<file path="src/rtl/cfg_pkg.sv">
// Shared types and constants for the configuration chain master.
package cfg_pkg;

    localparam int unsigned WORD_W_DEF  = 16;
    localparam int unsigned CLK_DIV_DEF = 4;
    localparam int unsigned CLK_DIV_MIN = 4;
    localparam int unsigned CLK_DIV_MAX = 255;

    typedef enum logic [2:0] {
        IDLE     = 3'd0,
        SHIFT_LO = 3'd1,
        SHIFT_HI = 3'd2,
        GAP      = 3'd3,
        DONE     = 3'd4
    } cfg_state_t;

endpackage

</file>
<file path="src/rtl/config_if.sv">
// Serial configuration link: a data clock plus one data bit.
interface config_if;
    logic data_clk;
    logic data_in;

    modport master (output data_clk, output data_in);
    modport slave  (input  data_clk, input  data_in);
endinterface

</file>
<file path="src/rtl/cfg_clk_gen.sv">
// Chain clock generator: data_clk toggles every CLK_DIV clk cycles while run is high.
module cfg_clk_gen #(
    parameter int unsigned CLK_DIV = 4
) (
    input  logic clk,
    input  logic reset,
    input  logic run,
    output logic data_clk,
    output logic phase_end_lo_c,
    output logic phase_end_hi_c
);

    localparam int unsigned CNT_W = $clog2(CLK_DIV);

    logic [CNT_W-1:0] cnt;
    logic             last_c;

    assign last_c         = (cnt == CNT_W'(CLK_DIV - 1));
    assign phase_end_lo_c = run && !data_clk && last_c;
    assign phase_end_hi_c = run &&  data_clk && last_c;

    // Stopping the generator parks data_clk low with the phase counter cleared
    always_ff @(posedge clk or negedge reset) begin
        if (!reset) begin
            cnt      <= '0;
            data_clk <= 1'b0;
        end else if (!run) begin
            cnt      <= '0;
            data_clk <= 1'b0;
        end else if (last_c) begin
            cnt      <= '0;
            data_clk <= ~data_clk;
        end else begin
            cnt      <= cnt + CNT_W'(1);
        end
    end

endmodule

</file>
<file path="src/rtl/config_chain_master.sv">
// Shifts parallel config words MSB-first into the config daisy chain and
// collects the bits falling out of the chain tail as readback words.
module config_chain_master
    import cfg_pkg::*;
#(
    parameter int unsigned WORD_W  = WORD_W_DEF,
    parameter int unsigned CLK_DIV = CLK_DIV_DEF
) (
    input  logic              clk,
    input  logic              reset,
    input  logic [WORD_W-1:0] wr_data,
    input  logic              wr_valid,
    input  logic              wr_last,
    output logic              wr_ready,
    config_if.master          cfg_out,
    config_if.slave           cfg_ret,
    output logic [WORD_W-1:0] rd_data,
    output logic              rd_valid,
    output logic              busy,
    output logic              done
);

    localparam int unsigned BIT_CNT_W = $clog2(WORD_W);

    generate
        if (CLK_DIV < CLK_DIV_MIN || CLK_DIV > CLK_DIV_MAX) begin : g_bad_clk_div
            $error("config_chain_master: CLK_DIV outside legal range");
        end
        if (WORD_W < 2) begin : g_bad_word_w
            $error("config_chain_master: WORD_W must be at least 2");
        end
    endgenerate

    cfg_state_t           state, state_d;
    logic [WORD_W-1:0]    shreg;
    logic [WORD_W-1:0]    rd_shreg;
    logic [BIT_CNT_W-1:0] bit_cnt;
    logic                 last_q;
    logic                 tail_meta, tail_sync;
    logic                 data_clk_q;
    logic                 run_c, accept_c, load_c, step_c, finish_c, sample_c;
    logic                 phase_end_lo_c, phase_end_hi_c;

    assign run_c          = (state == SHIFT_LO) || (state == SHIFT_HI);
    assign sample_c       = (state == SHIFT_LO) && phase_end_lo_c;
    assign cfg_out.data_clk = data_clk_q;
    assign cfg_out.data_in  = shreg[WORD_W-1];

    cfg_clk_gen #(
        .CLK_DIV (CLK_DIV)
    ) u_clk_gen (
        .clk            (clk),
        .reset          (reset),
        .run            (run_c),
        .data_clk       (data_clk_q),
        .phase_end_lo_c (phase_end_lo_c),
        .phase_end_hi_c (phase_end_hi_c)
    );

    always_ff @(posedge clk or negedge reset) begin
        if (!reset) begin
            state <= IDLE;
        end else begin
            state <= state_d;
        end
    end

    // Next state and one-cycle datapath controls
    always_comb begin
        state_d  = state;
        load_c   = 1'b0;
        step_c   = 1'b0;
        finish_c = 1'b0;
        accept_c = wr_valid && wr_ready;
        case (state)
            IDLE, GAP: begin
                if (accept_c) begin
                    state_d = SHIFT_LO;
                    load_c  = 1'b1;
                end
            end
            SHIFT_LO: begin
                if (phase_end_lo_c) begin
                    state_d = SHIFT_HI;
                end
            end
            SHIFT_HI: begin
                if (phase_end_hi_c) begin
                    if (bit_cnt != '0) begin
                        state_d = SHIFT_LO;
                        step_c  = 1'b1;
                    end else begin
                        state_d  = last_q ? DONE : GAP;
                        finish_c = 1'b1;
                    end
                end
            end
            DONE:    state_d = IDLE;
            default: state_d = IDLE;
        endcase
    end

    // Tail bit crosses into clk through two flops; it is stable long before sampling
    always_ff @(posedge clk or negedge reset) begin
        if (!reset) begin
            tail_meta <= 1'b0;
            tail_sync <= 1'b0;
        end else begin
            tail_meta <= cfg_ret.data_in;
            tail_sync <= tail_meta;
        end
    end

    // data_in is the shift register MSB, so it only moves on load or a falling edge
    always_ff @(posedge clk or negedge reset) begin
        if (!reset) begin
            shreg    <= '0;
            rd_shreg <= '0;
            bit_cnt  <= '0;
            last_q   <= 1'b0;
            rd_data  <= '0;
            rd_valid <= 1'b0;
            wr_ready <= 1'b0;
            busy     <= 1'b0;
            done     <= 1'b0;
        end else begin
            rd_valid <= finish_c;
            done     <= (state == DONE);
            wr_ready <= (state_d == IDLE) || (state_d == GAP);
            busy     <= (state_d == SHIFT_LO) || (state_d == SHIFT_HI) ||
                        (state_d == GAP)      || (state_d == DONE);
            if (load_c) begin
                shreg   <= wr_data;
                bit_cnt <= BIT_CNT_W'(WORD_W - 1);
                last_q  <= wr_last;
            end
            if (step_c) begin
                shreg   <= {shreg[WORD_W-2:0], 1'b0};
                bit_cnt <= bit_cnt - BIT_CNT_W'(1);
            end
            if (sample_c) begin
                rd_shreg <= {rd_shreg[WORD_W-2:0], tail_sync};
            end
            if (finish_c) begin
                rd_data <= rd_shreg;
            end
        end
    end

endmodule

</file>
<file path="src/flat_wrapper.sv">
// flat-port wrapper written by rule: the top's interface ports become plain ports
module config_chain_master_flat import cfg_pkg::*;
#(
    parameter int unsigned WORD_W  = WORD_W_DEF,
    parameter int unsigned CLK_DIV = CLK_DIV_DEF
)
  (clk, reset, wr_data, wr_valid, wr_last, wr_ready, rd_data, rd_valid, busy, done, cfg_out_data_clk, cfg_out_data_in, cfg_ret_data_clk, cfg_ret_data_in);
  config_if cfg_out_i ();
  config_if cfg_ret_i ();
  input  logic clk;
  input  logic reset;
  input  logic [WORD_W-1:0] wr_data;
  input  logic wr_valid;
  input  logic wr_last;
  output logic wr_ready;
  output logic [WORD_W-1:0] rd_data;
  output logic rd_valid;
  output logic busy;
  output logic done;
  output wire logic [$bits(cfg_out_i.data_clk)-1:0] cfg_out_data_clk;
  output wire logic [$bits(cfg_out_i.data_in)-1:0] cfg_out_data_in;
  input wire logic [$bits(cfg_ret_i.data_clk)-1:0] cfg_ret_data_clk;
  input wire logic [$bits(cfg_ret_i.data_in)-1:0] cfg_ret_data_in;
  assign cfg_out_data_clk = cfg_out_i.data_clk;
  assign cfg_out_data_in = cfg_out_i.data_in;
  assign cfg_ret_i.data_clk = cfg_ret_data_clk;
  assign cfg_ret_i.data_in = cfg_ret_data_in;
  config_chain_master #(.WORD_W(WORD_W), .CLK_DIV(CLK_DIV)) u_core (.clk(clk), .reset(reset), .wr_data(wr_data), .wr_valid(wr_valid), .wr_last(wr_last), .wr_ready(wr_ready), .cfg_out(cfg_out_i), .cfg_ret(cfg_ret_i), .rd_data(rd_data), .rd_valid(rd_valid), .busy(busy), .done(done));
endmodule
</file>
<file path="config.mk">
export PLATFORM = asap7
export DESIGN_NAME = config_chain_master_flat
export DESIGN_NICKNAME = d
export VERILOG_FILES = /design/src/rtl/cfg_pkg.sv /design/src/rtl/config_if.sv /design/src/rtl/cfg_clk_gen.sv /design/src/rtl/config_chain_master.sv /design/src/flat_wrapper.sv
export SDC_FILE = /design/constraint.sdc
export NUM_CORES = 1
export LEC_CHECK = 0
export ABC_AREA = 1
export BUFFER_PORTS_ARGS = -buffer_cell BUFx2_ASAP7_75t_R
export CAP_MARGIN = 20
export CORE_ASPECT_RATIO = 0.6
export CORE_MARGIN = 2.5
export CORE_UTILIZATION = 32
export CORNER = TC
export CTS_CLUSTER_DIAMETER = 30
export DETAILED_ROUTE_END_ITERATION = 6
export GPL_ROUTABILITY_DRIVEN = 0
export SLEW_MARGIN = 20
export SYNTH_ARGS = -nofsm -noshare
export SYNTH_HDL_FRONTEND = slang
export SYNTH_HIERARCHICAL = 1
export SYNTH_MINIMUM_KEEP_SIZE = 0
export SYNTH_SLANG_ARGS = --single-unit
</file>
<file path="constraint.sdc">
# times in ps, capacitances in fF
create_clock -name clk -period 303 [get_ports clk]
set_input_delay 30.3 -clock clk [delete_from_list [all_inputs] [get_ports clk]]
set_output_delay 30.3 -clock clk [all_outputs]
set_load 1 [all_outputs]
</file>
* Yosys cells after proc, flatten, opt, wreduce, memory -nomap -nowiden
Index checks and enable logic that the tools add are counted.
** Storage, ports and cells
- Register bits after elaboration :: 65
- Output and inout bits :: 22
- Word-level logic and storage cells :: 66
** Cells by class
- $add $sub $neg :: 2
- Equal/unequal tests :: 10
- Muxes and demuxes :: 22
- Bitwise operators :: 1
- Reduce and logical (&&, ||, !) cells :: 17
** Operator list (number)
- $mux 16 :: 2
- $mux 3 :: 5
- $eq 3x2->1 const B :: 4
- $mux 1 :: 10
- $pmux 3 s3 :: 1
- $mux 4 :: 2
- $eq 3x1->1 const B :: 2
- $eq 3x3->1 const B :: 2
- $logic_and 1x1->1 :: 6
- $logic_not 3->1 :: 2
- $logic_or 1x1->1 :: 5
- $mux 2 :: 2
- $reduce_bool 4->1 :: 1
- $sub 4x1->4 const B :: 1
- $add 2x1->2 const B :: 1
- $eq 2x2->1 const B :: 1
- $ne 2x1->1 const B :: 1
- $reduce_bool 2->1 :: 1
- $reduce_or 2->1 :: 1
- $logic_not 1->1 :: 1
- $not 1->1 :: 1

* Logic depth before layout (Yosys ltp)
Gate-level depths: netlist of the first run.
- Word-level depth :: 10
- Mapped depth :: 13
- Mapped depth without buffers :: 12

* Cells and area by module
Netlist of the first run, hierarchy kept.
** By module, submodules not included
- config_chain_master :: times used 1, cells an instance 299, area each 45.402 µm²
- cfg_clk_gen :: times used 1, cells an instance 14, area each 2.187 µm²

* Worst setup path before layout of the first run
OpenSTA, ideal clock, no wires.
- Path type :: flip-flop to flip-flop
- Start :: reg u_core.state[1]
- End :: reg u_core.shreg[10]
- Library setup time :: 23.8 ps
- Data arrival time :: 320.4 ps
- Data required time :: 279.2 ps
- Path slack :: -41.1 ps
- Stages on the path, launching flop included :: 12
- Buffers on the path :: 2
- Path through :: DFFASRHQNx1 BUFx12f INVx6 NAND3x2 NAND2x1 AND3x1 INVx2 NOR2x2 NAND2x2 AND2x4 BUFx12f AOI21x1
** Between the ends
- Longest elaborated chain between the ends :: 7
** RTL lines
- from (decl) :: RTL line config_chain_master.sv:34 : cfg_state_t state, state_d;
- from (signal assigned) :: RTL line config_chain_master.sv:64 : state <= state_d;
- $eq 3x1->1 / $eq 3x2->1 (equally long branches) :: RTL line config_chain_master.sv:44 : assign run_c = (state == SHIFT_LO) || (state == SHIFT_HI);
- $logic_or 1x1->1 (*) :: RTL line config_chain_master.sv:44
- via u_core.run_c :: RTL line config_chain_master.sv:41 : logic run_c, accept_c, load_c, step_c, finish_c, sample_c;
- $logic_and 1x1->1 (*) (2 in a row) :: RTL line cfg_clk_gen.sv:20 : assign phase_end_hi_c = run && data_clk && last_c;
- via u_core.phase_end_hi_c :: RTL line config_chain_master.sv:42 : logic phase_end_lo_c, phase_end_hi_c;
- $mux 1 (*) :: RTL line config_chain_master.sv:88 : if (phase_end_hi_c) begin
- $mux 1 (*) :: RTL line config_chain_master.sv:75 : case (state)
- $mux 16 / $reduce_bool 2->1 (equally long branches)
- to (signal assigned) :: RTL line config_chain_master.sv:133 : shreg <= wr_data;
- to (signal assigned) :: RTL line config_chain_master.sv:138 : shreg <= {shreg[WORD_W-2:0], 1'b0};
- to (decl) :: RTL line config_chain_master.sv:35 : logic [WORD_W-1:0] shreg;
The timed path passes the listed nets; every way through them passes the cells marked *.
A chain may end at the register's enable or synchronous reset.

* Final worst setup path of the first run
- Start :: reg u_core.state[0]
- End :: reg u_core.rd_data[5]
** Between the ends
- Longest elaborated chain between the ends :: 6
** RTL lines
- $eq 3x1->1 / $eq 3x2->1 (equally long branches) :: RTL line config_chain_master.sv:44, config_chain_master.sv:75
- $logic_or 1x1->1 :: RTL line config_chain_master.sv:44
- $logic_and 1x1->1 (2 in a row) :: RTL line cfg_clk_gen.sv:20
- $mux 1 :: RTL line config_chain_master.sv:88
- $mux 1 (*) :: RTL line config_chain_master.sv:75
- to (signal assigned) :: RTL line config_chain_master.sv:145 : rd_data <= rd_shreg;
- to (decl) :: RTL line config_chain_master.sv:17 : output logic [WORD_W-1:0] rd_data,
Every way passes the cells marked *; elsewhere a longest branch is shown, timed or not.

==> metrics, run 1 <==
status finished clean; standard-cell row count 34; Worst path slowest cell DFFASRHQNx1; drt total wl 866 µm; Area Overhead vs Synth 27.1%; first-pass GRT wire length 1430 µm; post-synthesis compound-gate area fraction 18.3%; sequential element share of the synthesized area 51.8%; PwrDens 14,300 nW/µm²; DRT iter0 DRCs 80; Hold Crit Class in2reg; Initial Util 33.1%; DR vias 3,030; Fin Setup TNS 0 ps; XOR/XNOR Fraction of Synth Area 0%; Setup crit start kind register; M4 Wirelength 87 µm; number of nets in the layout 491; Avg WL per Cell 1.60 µm; Slew HR 53.1%; Buf/Inv on CP 6; Post-DP Area 55.9 µm²; post-DP HPWL 628 µm; total of max-cap violations 0; cell chain of the critical path BUFx6f -> INVx4 -> BUFx3 -> BUFx3 -> BUFx3 -> NOR3x2 -> AND3x1 -> BUFx6f -> OA21x2; endpoint class of the critical path register; drt pass-1 iters 3; core area 144 µm²; WP data arrival 337 ps; placed instance count 491; kind of critical path reg2reg; cells after synthesis 313; H-tree levels 3; fraction of the mapped netlist area in adder cells 0%; Yosys cell types 29; TritonCTS clock tree built; Skew-Pair Late Insertion Delay 61 ps; clk root buf BUFx4; CTS Buf Count 9; Synth async-reset ratio 100%; Final Cycle Share 97.0%; largest family of logic cells by synthesized area simple AND/OR/NAND/NOR gates; vias in the first global route 2,823; fmax 3400 MHz; most frequent cells in the layout 65 x BUFx2, 65 x DFFASRHQNx1, 65 x TIEHIx1; Die Width 20.7 µm; Worst path most repeated cell BUFx3; WL M2 404 µm; Chip Height 14.4 µm; ranking of synthesized cells by area DFFASRHQNx1 52%, NOR2x1 7.7%, AO21x1 6.1%, INVx1 5.2%, AOI21x1 4.4%; Layout Skew 3.75 ps; Layout Utilization 42.1%; highest net fanout along the worst path 33; Yosys top cell area share 51.8%; post-synth top area cell DFFASRHQNx1; Ys Warns 34; GR Util All Layers 3.64%; Final WS setup 9.13 ps; Pleak 0.0458 µW; I/O pin count 44; clock-pin transition on the worst setup and hold timing paths 21 ps; Final ANT Viol Nets 0; vias per cell 5.61; DR WL M3 351 µm; Ant. Diodes 0; global route overflow 0; fin crit period 294 ps; Synth Flop Type DFFASRHQNx1; Finished Cell Area 60.5 µm²; delay-heaviest family, CP buffers and inverters; slowest cell delay on critical path 60 ps; Netlist Area Pre-Place 47.6 µm²; maximum VDD drop 3.36 mV; share of synthesized cell area in and, or, nand and nor gates 19.4%; clock buffer depth 2; syn_area_per_cell 0.152 µm²; pin count of the biggest net entering global routing 66; Clock Sinks 65; Die Area 300 µm²; Worst-Margin Slew 150 ps; fraction of layout cells with a size suffix above 1 29.2%; final setup violation count 0; dpl ws -4.90 ps; WP data required 347 ps; Final Slew Violations 0; DRC viols 0; Fin. Hold Viols 0; IO Port Bufs 42; final non-filler cell total 540; synthesized flop and latch total 65
[layer usage]
layer  track usage (%)  vias to the layer above  part of all wire [%]
M5               0.813                        0                   2.5
M1                   -                     1218                     -
M6                   0                        0                     0
M4                2.16                       24                    10
M2                9.04                     1676                    47
M3                5.94                      112                    41
M7                   0                        -                     0
[kinds of logic (layout without fill, tap and decap cells)]
logic type,Yosys count,count (layout)
other,2,65
AND/OR/NAND/NOR,90,90
flip-flops,65,65
AO/OA/AOI/OAI,78,78
buffers and inverters,78,174
[repair_timing]
item / 4_1_cts / 5_1_grt
setup endpoints to repair: 16 / 16
hold buffers: 21 / 1
pin swaps: 5 / 7
hold endpoints to repair: 61 / 2
cloned: 1 / 0
setup buffers: 7 / 5
resized for setup: 1 / 2
[state kept, by name, summed over array words and instances (netlist names)]
signal / count
u_core/bit_cnt: 4
u_core/busy: 1
u_core/done: 1
u_core/last_q: 1
u_core/rd_data: 16
u_core/rd_shreg: 16
u_core/rd_valid: 1
u_core/shreg: 16
u_core/state: 3
u_core/tail_meta: 1
u_core/tail_sync: 1
u_core/u_clk_gen/cnt: 2
u_core/u_clk_gen/data_clk: 1
u_core/wr_ready: 1
[path summary, 6_finish.rpt]
check                                           start  cells after the start  slack [ps]                             to
setup / recovery            u_core/state[0]$_DFF_PN0_                      9           9  u_core/rd_data[5]$_DFFE_PN0P_
hold / removal                             wr_data[0]                      4           3    u_core/shreg[0]$_DFFE_PN0P_
setup reg to reg            u_core/state[0]$_DFF_PN0_                      9           9  u_core/rd_data[5]$_DFFE_PN0P_
hold reg to reg            u_core/tail_meta$_DFF_PN0_                      1          47     u_core/tail_sync$_DFF_PN0_
max in group asynchronous                       reset                      4         236    u_core/shreg[0]$_DFFE_PN0P_
min in group asynchronous                       reset                      4          12  u_core/rd_data[1]$_DFFE_PN0P_
[Yosys cell counts, types with 2 or more instances]
library cell,instances
NOR2x1,42
NOR2x2,3
AND3x1,10
OA21x2,2
INVx1,57
BUFx6f,5
INVx2,4
BUFx3,5
AO21x1,33
NAND2x2,6
AOI21x1,18
OAI21x1,8
NAND3x1,4
BUFx12f,2
AND2x2,3
OR3x1,2
DFFASRHQNx1,65
AOI211x1,4
BUFx4f,2
NAND2x1,16
OAI22x1,13
TIEHIx1,2
[where the power goes]
| part | switching [µW] | internal, µW | total [µW] |
|---|---|---|---|
| Sequential | 48.4 | 281 | 329 |
| Clock | 86.4 | 99.3 | 186 |
| Combinational | 194 | 154 | 348 |
| Total | 328 | 534 | 862 |
[area by class of cell]
type	count	area, µm²
Timing Repair Buffer	97	7.98
Clock buffer	13	1.60
Multi-Input combinational cell	168	18.3
Fill cell	724	83.3
Tie cell	65	2.84
Inverter	63	3.02
Tap cell	68	1.98
Sequential cell	65	24.6
Clock inverter	1	0.0875
[metrics by stage]
step	power (µW)	hold slack, ps
final	862	3.02
after global routing	898	0.0848
after CTS	853	0.372
after detailed placement	643	35.9
after global placement	637	36.0
after floorplan	596	9.14
[worst register-to-register path: cells and delay by family (launching register included)]
family	cells	stage delay, ps
and+or+nand+nor	2	50
buffers and inverters	6	119
DFF	1	60
AOI/OAI and AO/OA	1	47
Power figures use the tool's default switching activity.
==> run 2, diff against run 1 <==
--- a/config.mk
+++ b/config.mk
@@ -15,6 +15,8 @@
 export CTS_CLUSTER_DIAMETER = 30
 export DETAILED_ROUTE_END_ITERATION = 6
 export GPL_ROUTABILITY_DRIVEN = 0
+export REMOVE_ABC_BUFFERS = 1
+export SETUP_SLACK_MARGIN = 5.0
 export SLEW_MARGIN = 20
 export SYNTH_ARGS = -nofsm -noshare
 export SYNTH_HDL_FRONTEND = slang
==> metrics, run 2 (same netlist as run 1, synthesis figures left out) <==
IO Port Bufs 42 (unchanged); pin count of the biggest net entering global routing 37 (-44%); GR Util All Layers 3.55% (-0.090 points); endpoint class of the critical path register; DRC viols 0 (unchanged); Die Width 20.7 µm (unchanged); Final ANT Viol Nets 0 (unchanged); most frequent cells in the layout 65 x BUFx2, 65 x DFFASRHQNx1, 65 x TIEHIx1; FILL cells 727 (+0.41%); Avg WL per Cell 1.67 µm (+4.0%); Pleak 0.0479 µW (+4.6%); Fin Setup TNS 0 ps (unchanged); Final Cycle Share 95.8% (-1.2 points); vias in the first global route 2,788 (-1.2%); RSZ-0062 raised after global routing no; CTS Buf Count 9 (unchanged); worst reg-to-reg path cell count 10 (+1); WL M2 406 µm (+0.50%); DRT iter0 DRCs 51 (-36%); Final WS setup 12.8 ps (+3.71 ps); Skew-Pair Late Insertion Delay 61 ps (about the same); TritonCTS clock tree built; number of nets in the layout 489 (-0.41%); Slew HR 53.5% (+0.41 points); vias per cell 5.60 (-0.18%); Worst Setup EP u_core/shreg[5]$_DFFE_PN0P_; Critical R2R Capture u_core/shreg[5]$_DFFE_PN0P_; Critical Path Source u_core/state[0]$_DFF_PN0_; hold_ws 0.455 ps (-2.56 ps); Worst-Margin Slew 149 ps (-1.32 ps); first-pass GRT wire length 1390 µm (-3.0%); Hold Crit Class in2async; clk root buf BUFx4; clock buffer depth 2 (unchanged); WP data required 346 ps (about the same); Die Area 300 µm² (unchanged); standard-cell row count 34 (unchanged); fraction of layout cells with a size suffix above 1 29.9% (+0.70 points); fmax 3450 MHz (+1.3%); Setup crit start kind register; clock-pin transition on the worst setup and hold timing paths 21 ps (about the same); post-DP HPWL 659 µm (+5.0%); reg2reg start u_core/state[0]$_DFF_PN0_; register area 24.6 µm² (unchanged); Fin. Hold Viols 0 (unchanged); dpl ws -0.861 ps (+4.04 ps); Layout Skew 3.65 ps (-0.0994 ps); PwrDens 13,900 nW/µm² (-2.8%); fin crit period 290 ps (-3.71 ps); global route overflow 0 (unchanged); status finished clean; DR WL M3 382 µm (+8.8%); drt pass-1 iters 3 (unchanged); WP data arrival 333 ps (-5 ps); H-tree levels 3 (unchanged); Ant. Diodes 0 (unchanged); Final Slew Violations 0 (unchanged); kind of critical path reg2reg; flop2flop setup slack 13 ps (+4 ps); multi-input logic area 18.4 µm² (+0.32%); M4 Wirelength 85 µm (-2.3%); total of max-cap violations 0 (unchanged); Top Registers u_core/rd_data (16), u_core/rd_shreg (16), u_core/shreg (16); Final Total Pwr 846 µW (-2.0%); I/O pin count 44 (unchanged); maximum VDD drop 3.38 mV (+0.40%); highest net fanout along the worst path 16 (-52%); Worst path slowest cell DFFASRHQNx1; DR vias 3,019 (-0.36%); final setup violation count 0 (unchanged); Clock Sinks 65 (unchanged); Initial Util 33.1% (unchanged); cell chain of the critical path BUFx6f -> INVx3 -> NAND3x2 -> NAND2x1 -> AND3x2 -> INVx2 -> NOR2x2 -> NAND2x2 -> AND2x6 -> AOI211x1; drt total wl 899 µm (+3.8%); slowest cell delay on critical path 62 ps (+2 ps); Area Overhead vs Synth 28.1%; core area 144 µm² (unchanged); Chip Height 14.4 µm (unchanged)
[run 2: layout make-up]
cell class                      instances  area share [%]
Clock buffer                           14            2.70
Clock inverter                          1           0.144
Inverter                               63            4.83
Multi-Input combinational cell        168            30.1
Sequential cell                        65            40.4
Tap cell                               68            3.25
Tie cell                               65            4.66
Timing Repair Buffer                   95            13.8
[run 2: routing by layer]
layer	vias up	GRT usage [%]	part of all wire (%)
M1	1215	-	-
M2	1663	8.54	45
M3	116	5.95	42
M4	25	2.13	9.5
M5	0	0.866	2.8
M6	0	0	0
M7	-	0	0
[run 2: how the worst min path moves through the flow]
stage,end,from,slack [ps],depth (start not counted)
floorplan,u_core/bit_cnt[0]$_DFFE_PN0P_,reset,9,0
global placement,u_core/tail_meta$_DFF_PN0_,cfg_ret_data_in,36,1
detailed placement,u_core/tail_meta$_DFF_PN0_,cfg_ret_data_in,36,1
CTS,u_core/last_q$_DFFE_PN0P_,wr_last,0.5,3
global route,u_core/shreg[0]$_DFFE_PN0P_,wr_data[0],0.5,4
finish,u_core/rd_data[5]$_DFFE_PN0P_,reset,0.5,2
[run 2: critical path, delay by kind of cell (launching register included)]
family	cells	cell delay, ps
buffers and inverters	3	49
AO/OA/AOI/OAI	1	18
flip-flops	1	62
AND/OR/NAND/NOR	6	134
[run 2: timing repair]
item,4_1_cts,5_1_grt
resized for setup,3,22
setup buffers,0,1
endpoints found under the setup margin,35,51
gates cloned,0,4
pin swaps,1,7
hold endpoints to repair,46,2
hold buffers,19,2
[run 2: per-stage QoR]
step	instances	area (µm²)	utilization (%)
CTS	532	59.5	41.4
finish	539	61.0	42.4
floorplan	361	48.3	-
detailed placement	498	56.2	39.1
global route	539	61.0	42.4
global placement	498	56.2	39.1
[run 2: power by group]
part           switching, µW  internal (µW)  leakage, µW
combinational            190            142       0.0353
clock                   86.3           99.6      0.00217
sequential              46.8            281       0.0105
==> run 3, diff against run 2 <==
--- a/config.mk
+++ b/config.mk
@@ -15,6 +15,7 @@
 export CTS_CLUSTER_DIAMETER = 30
 export DETAILED_ROUTE_END_ITERATION = 6
 export GPL_ROUTABILITY_DRIVEN = 0
+export RECOVER_POWER = 25
 export REMOVE_ABC_BUFFERS = 1
 export SETUP_SLACK_MARGIN = 5.0
 export SLEW_MARGIN = 20
==> constraint.sdc (replaced) <==
# times in ps, capacitances in fF
create_clock -name clk -period 303 [get_ports clk]
set_input_delay 15.15 -clock clk [delete_from_list [all_inputs] [get_ports clk]]
set_output_delay 15.15 -clock clk [all_outputs]
set_load 1 [all_outputs]
==> metrics, run 3 (same netlist as run 1, synthesis figures left out) <==
TritonCTS clock tree built; register area 24.6 µm² (unchanged); global route overflow 0 (unchanged); drt pass-1 iters 3 (unchanged); fmax 3410 MHz (-1.2%); kind of critical path reg2reg; pin count of the biggest net entering global routing 29 (-22%); DRT iter0 DRCs 69 (+35%); most common cell after layout, fill and taps aside BUFx2; I/O pin count 44 (unchanged); H-tree levels 3 (unchanged); Post-DP Area 56.4 µm² (+0.26%); Avg WL per Cell 1.67 µm (+0.28%); fraction of layout cells with a size suffix above 1 32.8% (+2.9 points); Chip Height 14.4 µm (unchanged); Int Power 518 µW (-0.94%); Layout Utilization 43.3% (+0.92 points); sequential power share 38.5% (-0.2 points); vias in the first global route 2,994 (+7.4%); total of max-cap violations 0 (unchanged); vias per cell 5.66 (+0.99%); WP data required 358 ps (+12 ps); RSZ-0062 raised after global routing yes; Area Overhead vs Synth 30.9%; Net Sw Frac 39.2% (+0.99 points); Skew-Pair Late Insertion Delay 62 ps (about the same); number of nets in the layout 511 (+4.5%); maximum VDD drop 3.42 mV (+1.5%); PwrDens 13,700 nW/µm² (-1.5%); post-DP HPWL 669 µm (+1.6%); hold_ws 3.34 ps (+2.89 ps); DRC viols 0 (unchanged); combinational share of power 39.8% (+0.5 points); highest net fanout along the worst path 10 (-6); Final Slew Violations 0 (unchanged); Setup crit start kind register; Layout Skew 3.89 ps (+0.240 ps); GR Util All Layers 3.78% (+0.23 points); most frequent cells in the layout 87 x BUFx2, 65 x DFFASRHQNx1, 65 x TIEHIx1; Final Total Pwr 851 µW (+0.67%); first-pass GRT wire length 1470 µm (+6.1%); clock buffer depth 2 (unchanged); status finished clean; Slew HR 63.0% (+9.4 points); clk root buf BUFx4; DR vias 3,179 (+5.3%); CTS Buf Count 9 (unchanged); Pleak 0.0490 µW (+2.2%); Initial Util 33.1% (unchanged); Final Cycle Share 96.9% (+1.1 points); IO Port Bufs 42 (unchanged); Top Registers u_core/rd_data (16), u_core/rd_shreg (16), u_core/shreg (16); Final ANT Viol Nets 0 (unchanged); FILL cells 754 (+3.7%); WP data arrival 348 ps (+16 ps); Hold Crit Class in2reg; core area 144 µm² (unchanged); Worst-Margin Slew 118 ps (-30.2 ps); Clk pwr share 21.7% (-0.3 points); final setup violation count 0 (unchanged); drt total wl 940 µm (+4.6%); endpoint class of the critical path register; multi-input logic area 18.3 µm² (-0.24%); standard-cell row count 34 (unchanged); Die Width 20.7 µm (unchanged); switching power 334 µW (+3.3%); Ant. Diodes 0 (unchanged); Clock Sinks 65 (unchanged); clock-pin transition on the worst setup and hold timing paths 23 ps (+2 ps); Finished Cell Area 62.3 µm² (+2.2%); Die Area 300 µm² (unchanged); fin crit period 294 ps (+3.45 ps); Fin. Hold Viols 0 (unchanged)
[run 3: cell count changes in the layout (fill, tap and decap cells not counted)]
cell,before,now
BUFx2,65,87
BUFx10,3,1
AND2x4,0,1
BUFx4,9,10
BUFx4f,2,1
INVx3,1,2
INVx6,1,2
NAND3x1,3,4
NAND3x2,2,1
NOR2x1,40,41
NOR2x2,5,4
[run 3: cell type report]
class / count / area share, %
Clock buffer: 13 / 2.32
Clock inverter: 3 / 0.445
Inverter: 63 / 4.73
Multi-Input combinational cell: 169 / 29.4
Sequential cell: 65 / 39.6
Tap cell: 68 / 3.18
Tie cell: 65 / 4.56
Timing Repair Buffer: 116 / 15.8
[run 3: layer usage]
layer | GRT usage (%) | routed length [µm] | vias up
M3 | 6.63 | 409 | 135
M1 | - | - | 1262
M2 | 9.01 | 424 | 1756
M5 | 0.813 | 21 | 0
M4 | 2.08 | 84 | 26
M7 | 0 | 0 | -
M6 | 0 | 0 | 0
[run 3: worst paths after layout]
kind | start | end | slack [ps] | cells past startpoint
max reg2reg | u_core/state[0]$_DFF_PN0_ | u_core/bit_cnt[0]$_DFFE_PN0P_ | 9 | 11
min | wr_last | u_core/last_q$_DFFE_PN0P_ | 3 | 4
min reg2reg | u_core/tail_meta$_DFF_PN0_ | u_core/tail_sync$_DFF_PN0_ | 45 | 1
max | u_core/state[0]$_DFF_PN0_ | u_core/bit_cnt[0]$_DFFE_PN0P_ | 9 | 11
min in group asynchronous | reset | u_core/shreg[8]$_DFFE_PN0P_ | 18 | 4
max in group asynchronous | reset | u_core/shreg[3]$_DFFE_PN0P_ | 245 | 4
[run 3: what timing repair did]
action,CTS,global route
endpoints found under the hold margin,43,1
pin swaps,1,7
gates cloned,3,2
hold buffers,40,1
gates resized for setup,13,10
setup buffers,0,1
setup endpoints to repair,37,46
[run 3: critical path, stage by stage, from the launching register on]
cell and delay [ps]:
DFFASRHQNx1 63, BUFx6f 25, INVx3 9, NAND3x1 13, NAND2x1 23, AND3x2 36, INVx2 13, NOR2x2 15
NAND2x2 18, BUFx6f 29, OAI21x1 22, OAI21x1 16
[run 3: metrics by stage]
stage          setup TNS, ps  instances  worst slack [ps]
2_1_floorplan          -5392        361              -160
3_3_place_gp               0        499              3.28
3_5_place_dp           -3.34        499             -1.78
4_1_cts                    0        558              2.34
5_1_grt                -3.51        562             -1.02
6_report                   0        562              9.38
[run 3: power by group through the flow]
stage	clock, µW	combinational, µW	sequential (µW)
2_1_floorplan	0	215	342
3_3_place_gp	0	311	333
3_5_place_dp	0	315	334
4_1_cts	187	326	328
5_1_grt	195	357	331
6_report	184	339	328
